**config.mk**
```make
export PLATFORM = asap7
export DESIGN_NAME = alu_operand_loader
export DESIGN_NICKNAME = d
export VERILOG_FILES = /design/src/rtl/alu_pkg.sv /design/src/rtl/button_debounce.sv /design/src/rtl/alu_operand_loader.sv
export SDC_FILE = /design/constraint.sdc
export NUM_CORES = 1
export LEC_CHECK = 0
export CORE_MARGIN = 2.5
export CORE_UTILIZATION = 45
export CORNER = TC
export CTS_BUF_LIST = BUFx4_ASAP7_75t_R
export DETAILED_ROUTE_END_ITERATION = 10
export DONT_BUFFER_PORTS = 1
export PLACE_DENSITY = 0.73
export SYNTH_ARGS = -nofsm -noshare
export SYNTH_HDL_FRONTEND = slang
export SYNTH_HIERARCHICAL = 1
export SYNTH_MINIMUM_KEEP_SIZE = 0
export SYNTH_SLANG_ARGS = --single-unit
```
**constraint.sdc**
```tcl
# times in ps, capacitances in fF
create_clock -name clk -period 385 [get_ports clk]
set_clock_uncertainty 10 [all_clocks]
set_input_delay 77 -clock clk [delete_from_list [all_inputs] [get_ports clk]]
set_output_delay 77 -clock clk [all_outputs]
set_load 10 [all_outputs]
```
**src/rtl/alu_pkg.sv**
```systemverilog
// alu_pkg: shared definitions for the ALU comparator front end.
//   OPERAND_W      - operand width (two's complement)
//   CMP_W          - width of the comparison select field
//   CMP_*          - comparison select encodings consumed by the comparator
//   loader_state_t - operand loader FSM states, also shown on the step LEDs
package alu_pkg;

  localparam int OPERAND_W = 6;
  localparam int CMP_W     = 2;

  localparam logic [CMP_W-1:0] CMP_EQ    = 2'b00;  // a == b
  localparam logic [CMP_W-1:0] CMP_GT    = 2'b01;  // a >  b
  localparam logic [CMP_W-1:0] CMP_LT    = 2'b10;  // a <  b
  localparam logic [CMP_W-1:0] CMP_AZERO = 2'b11;  // a == 0

  typedef enum logic [1:0] {
    LOAD_A  = 2'b00,
    LOAD_B  = 2'b01,
    LOAD_OP = 2'b10,
    READY   = 2'b11
  } loader_state_t;

endpackage

```
**src/rtl/button_debounce.sv**
```systemverilog
// button_debounce: synchronizes and debounces one raw pushbutton.
//   clk     - system clock
//   rst_n   - asynchronous active-low reset
//   btn_raw - raw, bouncy, asynchronous button input (active-high)
//   level   - debounced button level
//   press   - one-cycle pulse on each debounced 0->1 transition
// The debounced level follows the synchronized input only after the two have
// disagreed for DEBOUNCE_CYCLES consecutive clocks.
module button_debounce #(
  parameter int DEBOUNCE_CYCLES = 500000
) (
  input  logic clk,
  input  logic rst_n,
  input  logic btn_raw,
  output logic level,
  output logic press
);

  localparam int CNT_W = $clog2(DEBOUNCE_CYCLES + 1);
  localparam logic [CNT_W-1:0] CNT_LAST = CNT_W'(DEBOUNCE_CYCLES - 1);

  logic             sync_p0;
  logic             sync_p1;
  logic [CNT_W-1:0] cnt;
  logic             level_d;

  // Stage boundary: 2-flop synchronizer, stability counter, edge detect.
  always_ff @(posedge clk or negedge rst_n) begin
    if (!rst_n) begin
      sync_p0 <= 1'b0;
      sync_p1 <= 1'b0;
      cnt     <= '0;
      level   <= 1'b0;
      level_d <= 1'b0;
      press   <= 1'b0;
    end else begin
      sync_p0 <= btn_raw;
      sync_p1 <= sync_p0;
      if (sync_p1 != level) begin
        // The final disagreeing cycle flips the level rather than counting on.
        if (cnt == CNT_LAST) begin
          level <= sync_p1;
          cnt   <= '0;
        end else begin
          cnt <= cnt + 1'b1;
        end
      end else begin
        cnt <= '0;
      end
      level_d <= level;
      press   <= level & ~level_d;
    end
  end

endmodule

```
**src/rtl/alu_operand_loader.sv**
```systemverilog
// alu_operand_loader: captures operand A, operand B and a comparison select
// from the slide switches, one field per debounced load press.
//   clk          - system clock
//   rst_n        - asynchronous active-low reset
//   sw           - raw slide switches (asynchronous, quasi-static)
//   btn_load     - raw load pushbutton (active-high, bouncy)
//   btn_clear    - raw clear pushbutton (active-high, bouncy)
//   a, b         - captured operands, two's complement, bit-exact
//   comparison   - captured comparison select (sw[1:0] at capture)
//   valid        - all three fields captured and unchanged
//   ready_strobe - one-cycle pulse in the first cycle valid reads 1
//   step         - current FSM state for the LEDs
module alu_operand_loader
  import alu_pkg::*;
#(
  parameter int DEBOUNCE_CYCLES = 500000,
  parameter int OPERAND_W       = alu_pkg::OPERAND_W
) (
  input  logic                        clk,
  input  logic                        rst_n,
  input  logic        [OPERAND_W-1:0] sw,
  input  logic                        btn_load,
  input  logic                        btn_clear,
  output logic signed [OPERAND_W-1:0] a,
  output logic signed [OPERAND_W-1:0] b,
  output logic        [CMP_W-1:0]     comparison,
  output logic                        valid,
  output logic                        ready_strobe,
  output logic        [1:0]           step
);

  logic                        load_press;
  logic                        clear_press;
  logic                        load_level_unused;
  logic                        clear_level_unused;
  logic        [OPERAND_W-1:0] sw_p0;
  logic        [OPERAND_W-1:0] sw_p1;

  loader_state_t               state;
  loader_state_t               state_nx;
  logic signed [OPERAND_W-1:0] a_nx;
  logic signed [OPERAND_W-1:0] b_nx;
  logic        [CMP_W-1:0]     comparison_nx;
  logic                        valid_nx;
  logic                        ready_strobe_nx;

  button_debounce #(
    .DEBOUNCE_CYCLES (DEBOUNCE_CYCLES)
  ) u_load_db (
    .clk     (clk),
    .rst_n   (rst_n),
    .btn_raw (btn_load),
    .level   (load_level_unused),
    .press   (load_press)
  );

  button_debounce #(
    .DEBOUNCE_CYCLES (DEBOUNCE_CYCLES)
  ) u_clear_db (
    .clk     (clk),
    .rst_n   (rst_n),
    .btn_raw (btn_clear),
    .level   (clear_level_unused),
    .press   (clear_press)
  );

  // Stage boundary: switch synchronizer; its second flop is what gets captured.
  always_ff @(posedge clk or negedge rst_n) begin
    if (!rst_n) begin
      sw_p0 <= '0;
      sw_p1 <= '0;
    end else begin
      sw_p0 <= sw;
      sw_p1 <= sw_p0;
    end
  end

  always_comb begin
    state_nx        = state;
    a_nx            = a;
    b_nx            = b;
    comparison_nx   = comparison;
    valid_nx        = valid;
    ready_strobe_nx = 1'b0;
    // Clear takes priority and swallows a coincident load press.
    if (clear_press) begin
      state_nx      = LOAD_A;
      a_nx          = '0;
      b_nx          = '0;
      comparison_nx = CMP_EQ;
      valid_nx      = 1'b0;
    end else if (load_press) begin
      case (state)
        LOAD_A: begin
          a_nx     = $signed(sw_p1);
          state_nx = LOAD_B;
        end
        LOAD_B: begin
          b_nx     = $signed(sw_p1);
          state_nx = LOAD_OP;
        end
        LOAD_OP: begin
          comparison_nx   = sw_p1[CMP_W-1:0];
          valid_nx        = 1'b1;
          ready_strobe_nx = 1'b1;
          state_nx        = READY;
        end
        READY: begin
          // Fields are kept; only the set is no longer complete.
          valid_nx = 1'b0;
          state_nx = LOAD_A;
        end
        default: state_nx = LOAD_A;
      endcase
    end
  end

  // Stage boundary: FSM state and capture registers.
  always_ff @(posedge clk or negedge rst_n) begin
    if (!rst_n) begin
      state        <= LOAD_A;
      a            <= '0;
      b            <= '0;
      comparison   <= CMP_EQ;
      valid        <= 1'b0;
      ready_strobe <= 1'b0;
    end else begin
      state        <= state_nx;
      a            <= a_nx;
      b            <= b_nx;
      comparison   <= comparison_nx;
      valid        <= valid_nx;
      ready_strobe <= ready_strobe_nx;
    end
  end

  assign step = state;

endmodule

```
# Word-level counts from Yosys, hierarchy flattened
# Cells that the tools add are included.
[op_classes]
add_sub_neg = 2
mux = 22
n_eq_ne = 7
n_reduce_logical = 12
bitwise_logic = 4
[ops]
columns = ["cell", "n"]
rows = [
  ["19-bit two-way mux", 4],
  ["19-bit by 1-bit adder with 19-bit output, second input constant", 2],
  ["19-bit == test, second input constant", 2],
  ["6-bit two-way mux", 6],
  ["2-bit AND reduction", 6],
  ["2-bit two-way mux", 5],
  ["2-bit one-hot mux with 4 select lines", 1],
  ["2-bit nonzero test", 4],
  ["1-bit two-way mux", 5],
  ["2-bit == test, second input constant", 2],
  ["3-bit nonzero test", 1],
  ["1-bit AND", 2],
  ["2-bit by 1-bit == test with 1-bit output, second input constant", 1],
  ["2-bit zero test", 1],
  ["1-bit inequality test", 2],
  ["1-bit inverter", 2],
  ["1-bit one-hot mux with 2 select lines", 1],
]
[word_totals]
ff_bits = 78
input_bits = 10
output_inout_bits = 18
elab_cells = 67

# Longest topological paths before layout
# Gate-level depths: netlist (run 1).
[logic_depth]
ltp_word = 4
ltp_mapped = 5
depth_no_buf = 4

# Hierarchy
# Netlist (run 1), hierarchy kept.
[modules_own_cells]
columns = ["module", "area_per_inst_um2", "instances", "cells_per_inst", "seq_area_each_um2"]
rows = [
  ["button_debounce", 16.505, 2, 100, 9.098],
  ["alu_operand_loader", 17.992, 1, 103, 11.372],
]

# Worst setup path after synthesis (run 1)
# OpenSTA, ideal clock, no wires.
[synth_timing]
path_type = "reg2reg"
startpoint = "reg u_clear_db.cnt[0]"
endpoint = "reg u_clear_db.cnt[18]"
path_stages_with_launch = 6
setup_slack_ps = 100.8
synth_period_minus_slack_ps = 284.2
setup_ps = 20.6
t_required_ps = 354.4
path_buffers = 1
arrival_ps = 253.6
path_cell_list = "DFFASRHQNx1 -> OR3x1 -> OR4x1 -> BUFx2 -> OAI21x1 -> AND3x1"
[synth_between]
elab_chain_cells = 3
word_cells_on_any_way = 4
cone_classes = "add/sub (1); eq/ne (1); mux (2)"
[synth_lines]
columns = ["element", "line", "source"]
rows = [
  ["start, declared", "button_debounce.sv:24", "logic [CNT_W-1:0] cnt;"],
  ["start signal, assigned", "button_debounce.sv:45", "cnt <= cnt + 1'b1;"],
  ["19-bit by 1-bit adder with 19-bit output or 19-bit == test (tied branches)", "button_debounce.sv:45, button_debounce.sv:41", ""],
  ["19-bit two-way mux *", "button_debounce.sv:41", "if (cnt == CNT_LAST) begin"],
  ["19-bit two-way mux *", "button_debounce.sv:39", "if (sync_p1 != level) begin"],
]
# Every way passes the cells marked *; elsewhere a longest branch is shown, timed or not.
# A chain may end at the register's enable or synchronous reset.

# Worst setup path in the final report (run 1)
[layout_timing]
startpoint = "reg u_clear_db.cnt[0]"
endpoint = "reg u_clear_db.cnt[12]"
# Same word-level chain as after synthesis.

==> qor.txt, run 1 <==
============================================================================
Total I/O pin count                                                       28
Element type at the critical path end                               register
Slowest-stage cell, CP                                                 OR4x1
Cell Area, Placed                                                   55.7 um2
LEAKAGE                                                              36.7 nW
Predominant post-synthesis flop cell                             DFFASRHQNx1
Most used cells in the layout excluding fill and tap cells      DFFASRHQNx1, TIEHIx1, INVx1
Aggregate global-route resource usage                                  3.95%
Area delta synth->final                                                14.4%
Synth warnings                                                            34
Sequential power share                                                 50.2%
Number of buffers created by CTS                                           9
Unrepaired setup endpoints after global routing                        false
Cells after Synth                                                        303
Via count                                                               2945
Pin count of the biggest net entering global routing                      79
Run status                                                      finished, final reports clean
RR Startpoint                                                   u_clear_db/cnt[0]
CP max FO                                                                 14
Die width                                                            15.6 um
End of the critical path                                        u_clear_db/cnt[12]
Flip-flop and latch count after synthesis                                 78
CP Cell Sequence                                                OR3x1 > OR4x1 > XNOR2x2 > AND2x2
Share of power burned in the clock network                             42.5%
Setup crit start kind                                               register
Share of layout cells above drive strength 1                           23.8%
M3 wire length                                                        377 um
Combined buffer and inverter count along the critical path                 0
First-pass GRT wire length                                           1270 um
Placed wire-length estimate                                           557 um
Layout net count                                                         407
Number of inserted filler cells in the final layout                      569
Worst vdd ir                                                         2.05 mV
Share of synthesized registers carrying an async set or reset           100%
Number of global-route vias before repair                               2718
Sw Share                                                               32.7%
Worst max-slew margin expressed relative to the limit                  50.5%
Synth Cell Area                                                     51.0 um2
Clock-pin slew on the worst setup and hold paths                       24 ps
Leftover overflow at the end of global routing                             0
Critical path required time                                           421 ps
Violation count after the first detailed-route iteration                 124
Combinational group share of total power                                7.2%
Starting density of the core                                           47.0%
Transition time of the tightest slew-check pin                        158 ps
Slew Viols, Final                                                          0
Top delay family on crit path                                   simple AND/OR/NAND/NOR gates
Level count of the clock H-tree                                            3
Sw power                                                         0.0000976 W
Finish-stage setup viols                                                   0
Final design area excluding fillers                                 58.4 um2
Maximum cell stage delay along the critical path                       84 ps
Number of hold-slack violations in the final timing report                 0
CP Launch Point                                                 u_clear_db/cnt[0]
Sequential-to-total area share from yosys stat                         58.0%
Int Pwr                                                           0.000201 W
Worst reg2reg path endpoint                                     u_clear_db/cnt[12]
Synth unique cells                                                        29
Worst-case clock buffer depth                                              2
Number of port buffers                                                     0
Avg Synthesized Cell Area                                          0.168 um2
Vias per inst                                                           6.19
Routed length on M2                                                   300 um
Count of maximum capacitance violations                                    0
Final estimated routing congestion in global placement                 0.512
Path length in cells of the critical path                                  4
Root buffer selected by CTS                                            BUFx4
Time the worst path needs with I/O delays and setup                   307 ps
Worst setup path class                                               reg2reg
Clock tree from TritonCTS                                              built
Fin Setup TNS                                                           0 ps
Floorplan core area                                                  109 um2
FMAX                                                                3260 MHz
Number of diodes                                                           0
Logic depth of the worst register-to-register path                         4
Avg WL per Cell                                                      1.62 um
Die height                                                           15.6 um
Total die area                                                       245 um2
Fraction of the cycle the final worst path needs                       79.8%
DRC violation count after routing                                          0
Routed wire length                                                    769 um
Number of clock sinks seen by CTS                                         78
Floorplan row count                                                       38
Clock latency on the worst-skew pair                                   64 ps
FF-to-FF setup slack                                                   78 ps
Worst hold path type                                                in2async
Data arrival time of the critical path                                343 ps
Power density over the cells                                     5120 mW/mm2
Number of detailed-route iterations in the first pass                      4
Antenna-violating nets left                                                0
Detailed-routed wire length on M4                                      59 um
============================================================================
power by group through the flow:
stage	registers, W	logic (W)	clock network [W]
after floorplan	0.000154	0.0000133	0
after global placement	0.000155	0.0000137	0
after detailed placement	0.000155	0.0000137	0
after CTS	0.000150	0.0000205	0.000130
after global routing	0.000150	0.0000234	0.000137
final	0.000150	0.0000216	0.000127
routing by layer:
metal / vias to the layer above / track usage (%) / share of wire [%]
M5: 0 / 1.30 / 4.2
M2: 1658 / 8.94 / 39
M6: 0 / 0 / 0
M7: - / 0 / 0
M1: 1128 / - / -
M4: 25 / 1.58 / 7.7
M3: 134 / 7.51 / 49
metrics by stage:
step	worst slack, ps	instances	hold slack [ps]	util, %	total power, W
2_1_floorplan	101	378	36.6	-	0.000168
3_3_place_gp	89.4	445	36.9	51.3	0.000168
3_5_place_dp	85.9	445	37.1	51.3	0.000168
4_1_cts	79.9	470	0.340	53.3	0.000301
5_1_grt	72.3	476	7.41	53.7	0.000311
6_report	78.0	476	11.6	53.7	0.000299
timing repair:
item / in CTS / in global routing
hold buffers: 11 / 6
hold endpoints to repair: 86 / 6
setup buffers: 0 / 0
cell families (layout without fill, tap and decap cells):
family	after synthesis	count (layout)	share of synthesized area (%)
flip-flops	78	78	58.0
buffers and inverters	54	76	5.46
AO/OA/AOI/OAI	65	65	16.0
other	3	78	0.257
XOR/XNOR	10	10	3.14
AND/OR/NAND/NOR	93	93	17.2
flip-flops by register name, indices dropped and copies added, names as in the netlist:
register,cells
u_clear_db/cnt,19
u_load_db/cnt,19
a,6
b,6
sw_p0,6
sw_p1,6
comparison,2
step,2
ready_strobe,1
u_clear_db/level,1
u_clear_db/level_d,1
u_clear_db/press,1
u_clear_db/sync_p0,1
u_clear_db/sync_p1,1
u_load_db/level,1
u_load_db/level_d,1
u_load_db/press,1
u_load_db/sync_p0,1
u_load_db/sync_p1,1
valid,1
worst min-delay path by stage:
stage | to | cells after the start
floorplan | sw_p1[0] | 1
global placement | sw_p1[2] | 1
detailed placement | sw_p1[5] | 1
CTS | sw_p0[0] | 1
global route | a[3] | 1
finish | b[2] | 1
cell usage after synthesis (all sizes together) (3+ instances only):
library cell	n	share of area, %
TIEHI	3	0.26
AO21	8	1.4
NAND2	9	1.7
OA21	4	0.80
XOR2	6	1.9
OA211	10	2.3
AND2	19	3.4
AOI21	11	2.5
AOI221	6	2.4
OR4	14	2.8
BUF	9	1.5
OR3	9	1.5
AND3	17	2.9
XNOR2	4	1.3
OR2	15	2.6
DFFASRHQN	78	58
OAI21	22	5.0
OR5	6	1.4
INV	45	4.0
layout make-up:
class / count / area, um2 / share of cell area [%]
flip-flops and latches: 78 / 29.6 / 50.7
repair buffers: 17 / 1.34 / 2.30
clock inverters: 5 / 0.365 / 0.625
clock buffers: 9 / 0.919 / 1.57
multi-input cells: 168 / 18.5 / 31.7
tie cells: 78 / 3.41 / 5.85
well taps: 76 / 2.22 / 3.80
inverters: 45 / 2.03 / 3.47
No activity file was read; power rests on OpenSTA's default activity.
==> run 2: changes to the inputs <==
==> constraint.sdc (replaced) <==
# times in ps, capacitances in fF
create_clock -name clk -period 290 [get_ports clk]
set_clock_uncertainty 10 [all_clocks]
set_input_delay 58 -clock clk [delete_from_list [all_inputs] [get_ports clk]]
set_output_delay 58 -clock clk [all_outputs]
set_load 10 [all_outputs]
==> run 2 against run 1 <==
Sequential share of layout area shrank 2.1 points. Design area grew 4.3%. Power grew 36%. Register-to-register slack lost 69 ps. Critical path depth is the same. Sequential power grew 32%. Combinational power grew 57%. Final cell count grew 6.1%.
==> qor.txt, run 2 (synthesized netlist as in run 1, its figures left out) <==
=========================================================================
Run status                                                   finished, final reports clean   unchanged
Total die area                                                    245 um2   unchanged
Data arrival time of the critical path                             327 ps   was 343 ps
Utilization after layout                                            56.1%   was 53.7%
Slowest-stage cell, CP                                        DFFASRHQNx1   was OR4x1
Clock tree from TritonCTS                                           built   unchanged
Total area of multi-input combinational cells                    18.5 um2   unchanged
Clock-pin slew on the worst setup and hold paths                    24 ps   about the same
Share of power burned in the clock network                          42.9%   was 42.5%
Die height                                                        15.6 um   unchanged
Area delta synth->final                                             19.4%   was 14.4%
Number of diodes                                                        0   unchanged
Worst hold path type                                             in2async   unchanged
Pin count of the biggest net entering global routing                   79   unchanged
Unrepaired setup endpoints after global routing                     false   unchanged
Placed wire-length estimate                                        566 um   was 557 um
Worst max-slew margin expressed relative to the limit               50.2%   was 50.5%
FMAX                                                             3560 MHz   was 3260 MHz
Worst-case clock buffer depth                                           2   unchanged
Clock latency on the worst-skew pair                                64 ps   about the same
Time the worst path needs with I/O delays and setup                281 ps   was 307 ps
Critical path required time                                        336 ps   was 421 ps
Register area                                                    29.6 um2   unchanged
Violation count after the first detailed-route iteration               58   was 124
Root buffer selected by CTS                                         BUFx4   unchanged
Combinational group share of total power                             8.3%   was 7.2%
Final estimated routing congestion in global placement              0.528   was 0.512
Number of detailed-route iterations in the first pass                   3   was 4
CP Cell Sequence                                             OR5x1 > OR5x1 > OA31x2 > OA211x2   was OR3x1 > OR4x1 > XNOR2x2 > AND2x2
Sequential power share                                              48.7%   was 50.2%
Regs by FF count                                             u_clear_db/cnt: 19 flops, u_load_db/cnt: 19 flops   unchanged
Routed wire length                                                 792 um   was 769 um
Slew Viols, Final                                                       0   unchanged
Number of port buffers                                                  0   unchanged
LEAKAGE                                                           41.5 nW   was 36.7 nW
Number of inserted filler cells in the final layout                   558   was 569
Sw Share                                                            33.0%   was 32.7%
Number of hold-slack violations in the final timing report              0   unchanged
First-pass GRT wire length                                        1370 um   was 1270 um
Layout net count                                                      435   was 407
Maximum cell stage delay along the critical path                    73 ps   was 84 ps
Worst path most repeated cell                                       OR5x1
Die width                                                         15.6 um   unchanged
Fin Setup TNS                                                        0 ps   unchanged
Starting density of the core                                        47.0%   unchanged
Number of clock sinks seen by CTS                                      78   unchanged
Count of maximum capacitance violations                                 0   unchanged
Avg WL per Cell                                                   1.57 um   was 1.62 um
Number of global-route vias before repair                            2921   was 2718
Total I/O pin count                                                    28   unchanged
Element type at the critical path end                            register   unchanged
Finish-stage setup viols                                                0   unchanged
Aggregate global-route resource usage                               4.18%   was 3.95%
Power density over the cells                                  6680 mW/mm2   was 5120 mW/mm2
Worst vdd ir                                                      2.65 mV   was 2.05 mV
DRC violation count after routing                                       0   unchanged
Sw power                                                       0.000134 W   was 0.0000976 W
Via count                                                            3118   was 2945
Int Pwr                                                        0.000272 W   was 0.000201 W
Share of layout cells above drive strength 1                        28.9%   was 23.8%
Setup crit start kind                                            register   unchanged
Worst setup path class                                            reg2reg   unchanged
Floorplan core area                                               109 um2   unchanged
Level count of the clock H-tree                                         3   unchanged
Most used cells in the layout excluding fill and tap cells   DFFASRHQNx1, TIEHIx1, INVx1   unchanged
Floorplan row count                                                    38   unchanged
CP max FO                                                               8   was 14
Antenna-violating nets left                                             0   unchanged
Logic depth of the worst register-to-register path                      4   unchanged
Leftover overflow at the end of global routing                          0   unchanged
Fraction of the cycle the final worst path needs                    96.9%   was 79.8%
Vias per inst                                                        6.17   was 6.19
Transition time of the tightest slew-check pin                     159 ps   was 158 ps
Number of buffers created by CTS                                        9   unchanged
=========================================================================
-- run 2: cell count changes in the layout (fill, tap and decap cells not counted) --
cell / delta
BUFx2: +9
BUFx6f: +2
INVx5: +1
BUFx3: +17
-- run 2: final cells by class --
class | instances | area share, %
Tap cell | 76 | 3.64
Tie cell | 78 | 5.60
Inverter | 45 | 3.33
Clock buffer | 9 | 1.51
Multi-Input combinational cell | 168 | 30.4
Sequential cell | 78 | 48.6
Clock inverter | 6 | 0.766
Timing Repair Buffer | 45 | 6.20
-- run 2: worst paths after layout --
path / start / end / slack, ps
max reg2reg: u_clear_db/cnt[1] / u_clear_db/cnt[14] / 9
min: rst_n / b[2] / 7
max in group asynchronous: rst_n / u_clear_db/cnt[3] / 221
max: u_clear_db/cnt[1] / u_clear_db/cnt[14] / 9
min in group clk: btn_clear / u_clear_db/sync_p0 / 17
min reg2reg: sw_p0[0] / sw_p1[0] / 33
-- run 2: what timing repair did --
item	4_1_cts	5_1_grt
setup endpoints to repair	0	5
hold endpoints to repair	86	0
setup buffers	0	1
hold buffers	26	0
-- run 2: metal layers --
metal | vias up | GRT usage (%) | routed length (um)
M1 | 1185 | - | -
M2 | 1770 | 9.53 | 326
M3 | 139 | 7.96 | 389
M4 | 24 | 1.12 | 46
M5 | 0 | 1.85 | 30
M6 | 0 | 0 | 0
M7 | - | 0 | 0
-- run 2: through the flow --
| step | hold WS, ps | power (W) | area, um2 | std cells | setup slack, ps |
|---|---|---|---|---|---|
| after floorplan | 26.8 | 0.000222 | 54.3 | 378 | 5.82 |
| after global placement | 29.3 | 0.000225 | 57.4 | 463 | 14.8 |
| after detailed placement | 29.4 | 0.000225 | 57.4 | 463 | 11.2 |
| after CTS | 11.3 | 0.000410 | 60.8 | 504 | 6.81 |
| after global routing | 5.73 | 0.000423 | 60.9 | 505 | 3.24 |
| final | 7.34 | 0.000407 | 60.9 | 505 | 9.08 |
-- run 2: worst max-delay path, delay by kind of cell, from the launching register on --
| kind | cells | cell delay [ps] |
|---|---|---|
| DFF | 1 | 73 |
| AOI/OAI and AO/OA | 2 | 79 |
| and+or+nand+nor | 2 | 112 |
-- run 2: power by group through the flow --
stage | Clock, W | Combinational (W) | Sequential, W
final | 0.000175 | 0.0000339 | 0.000198
after global routing | 0.000188 | 0.0000365 | 0.000199
after CTS | 0.000178 | 0.0000328 | 0.000198
after detailed placement | 0 | 0.0000205 | 0.000205
after global placement | 0 | 0.0000204 | 0.000205
after floorplan | 0 | 0.0000177 | 0.000205
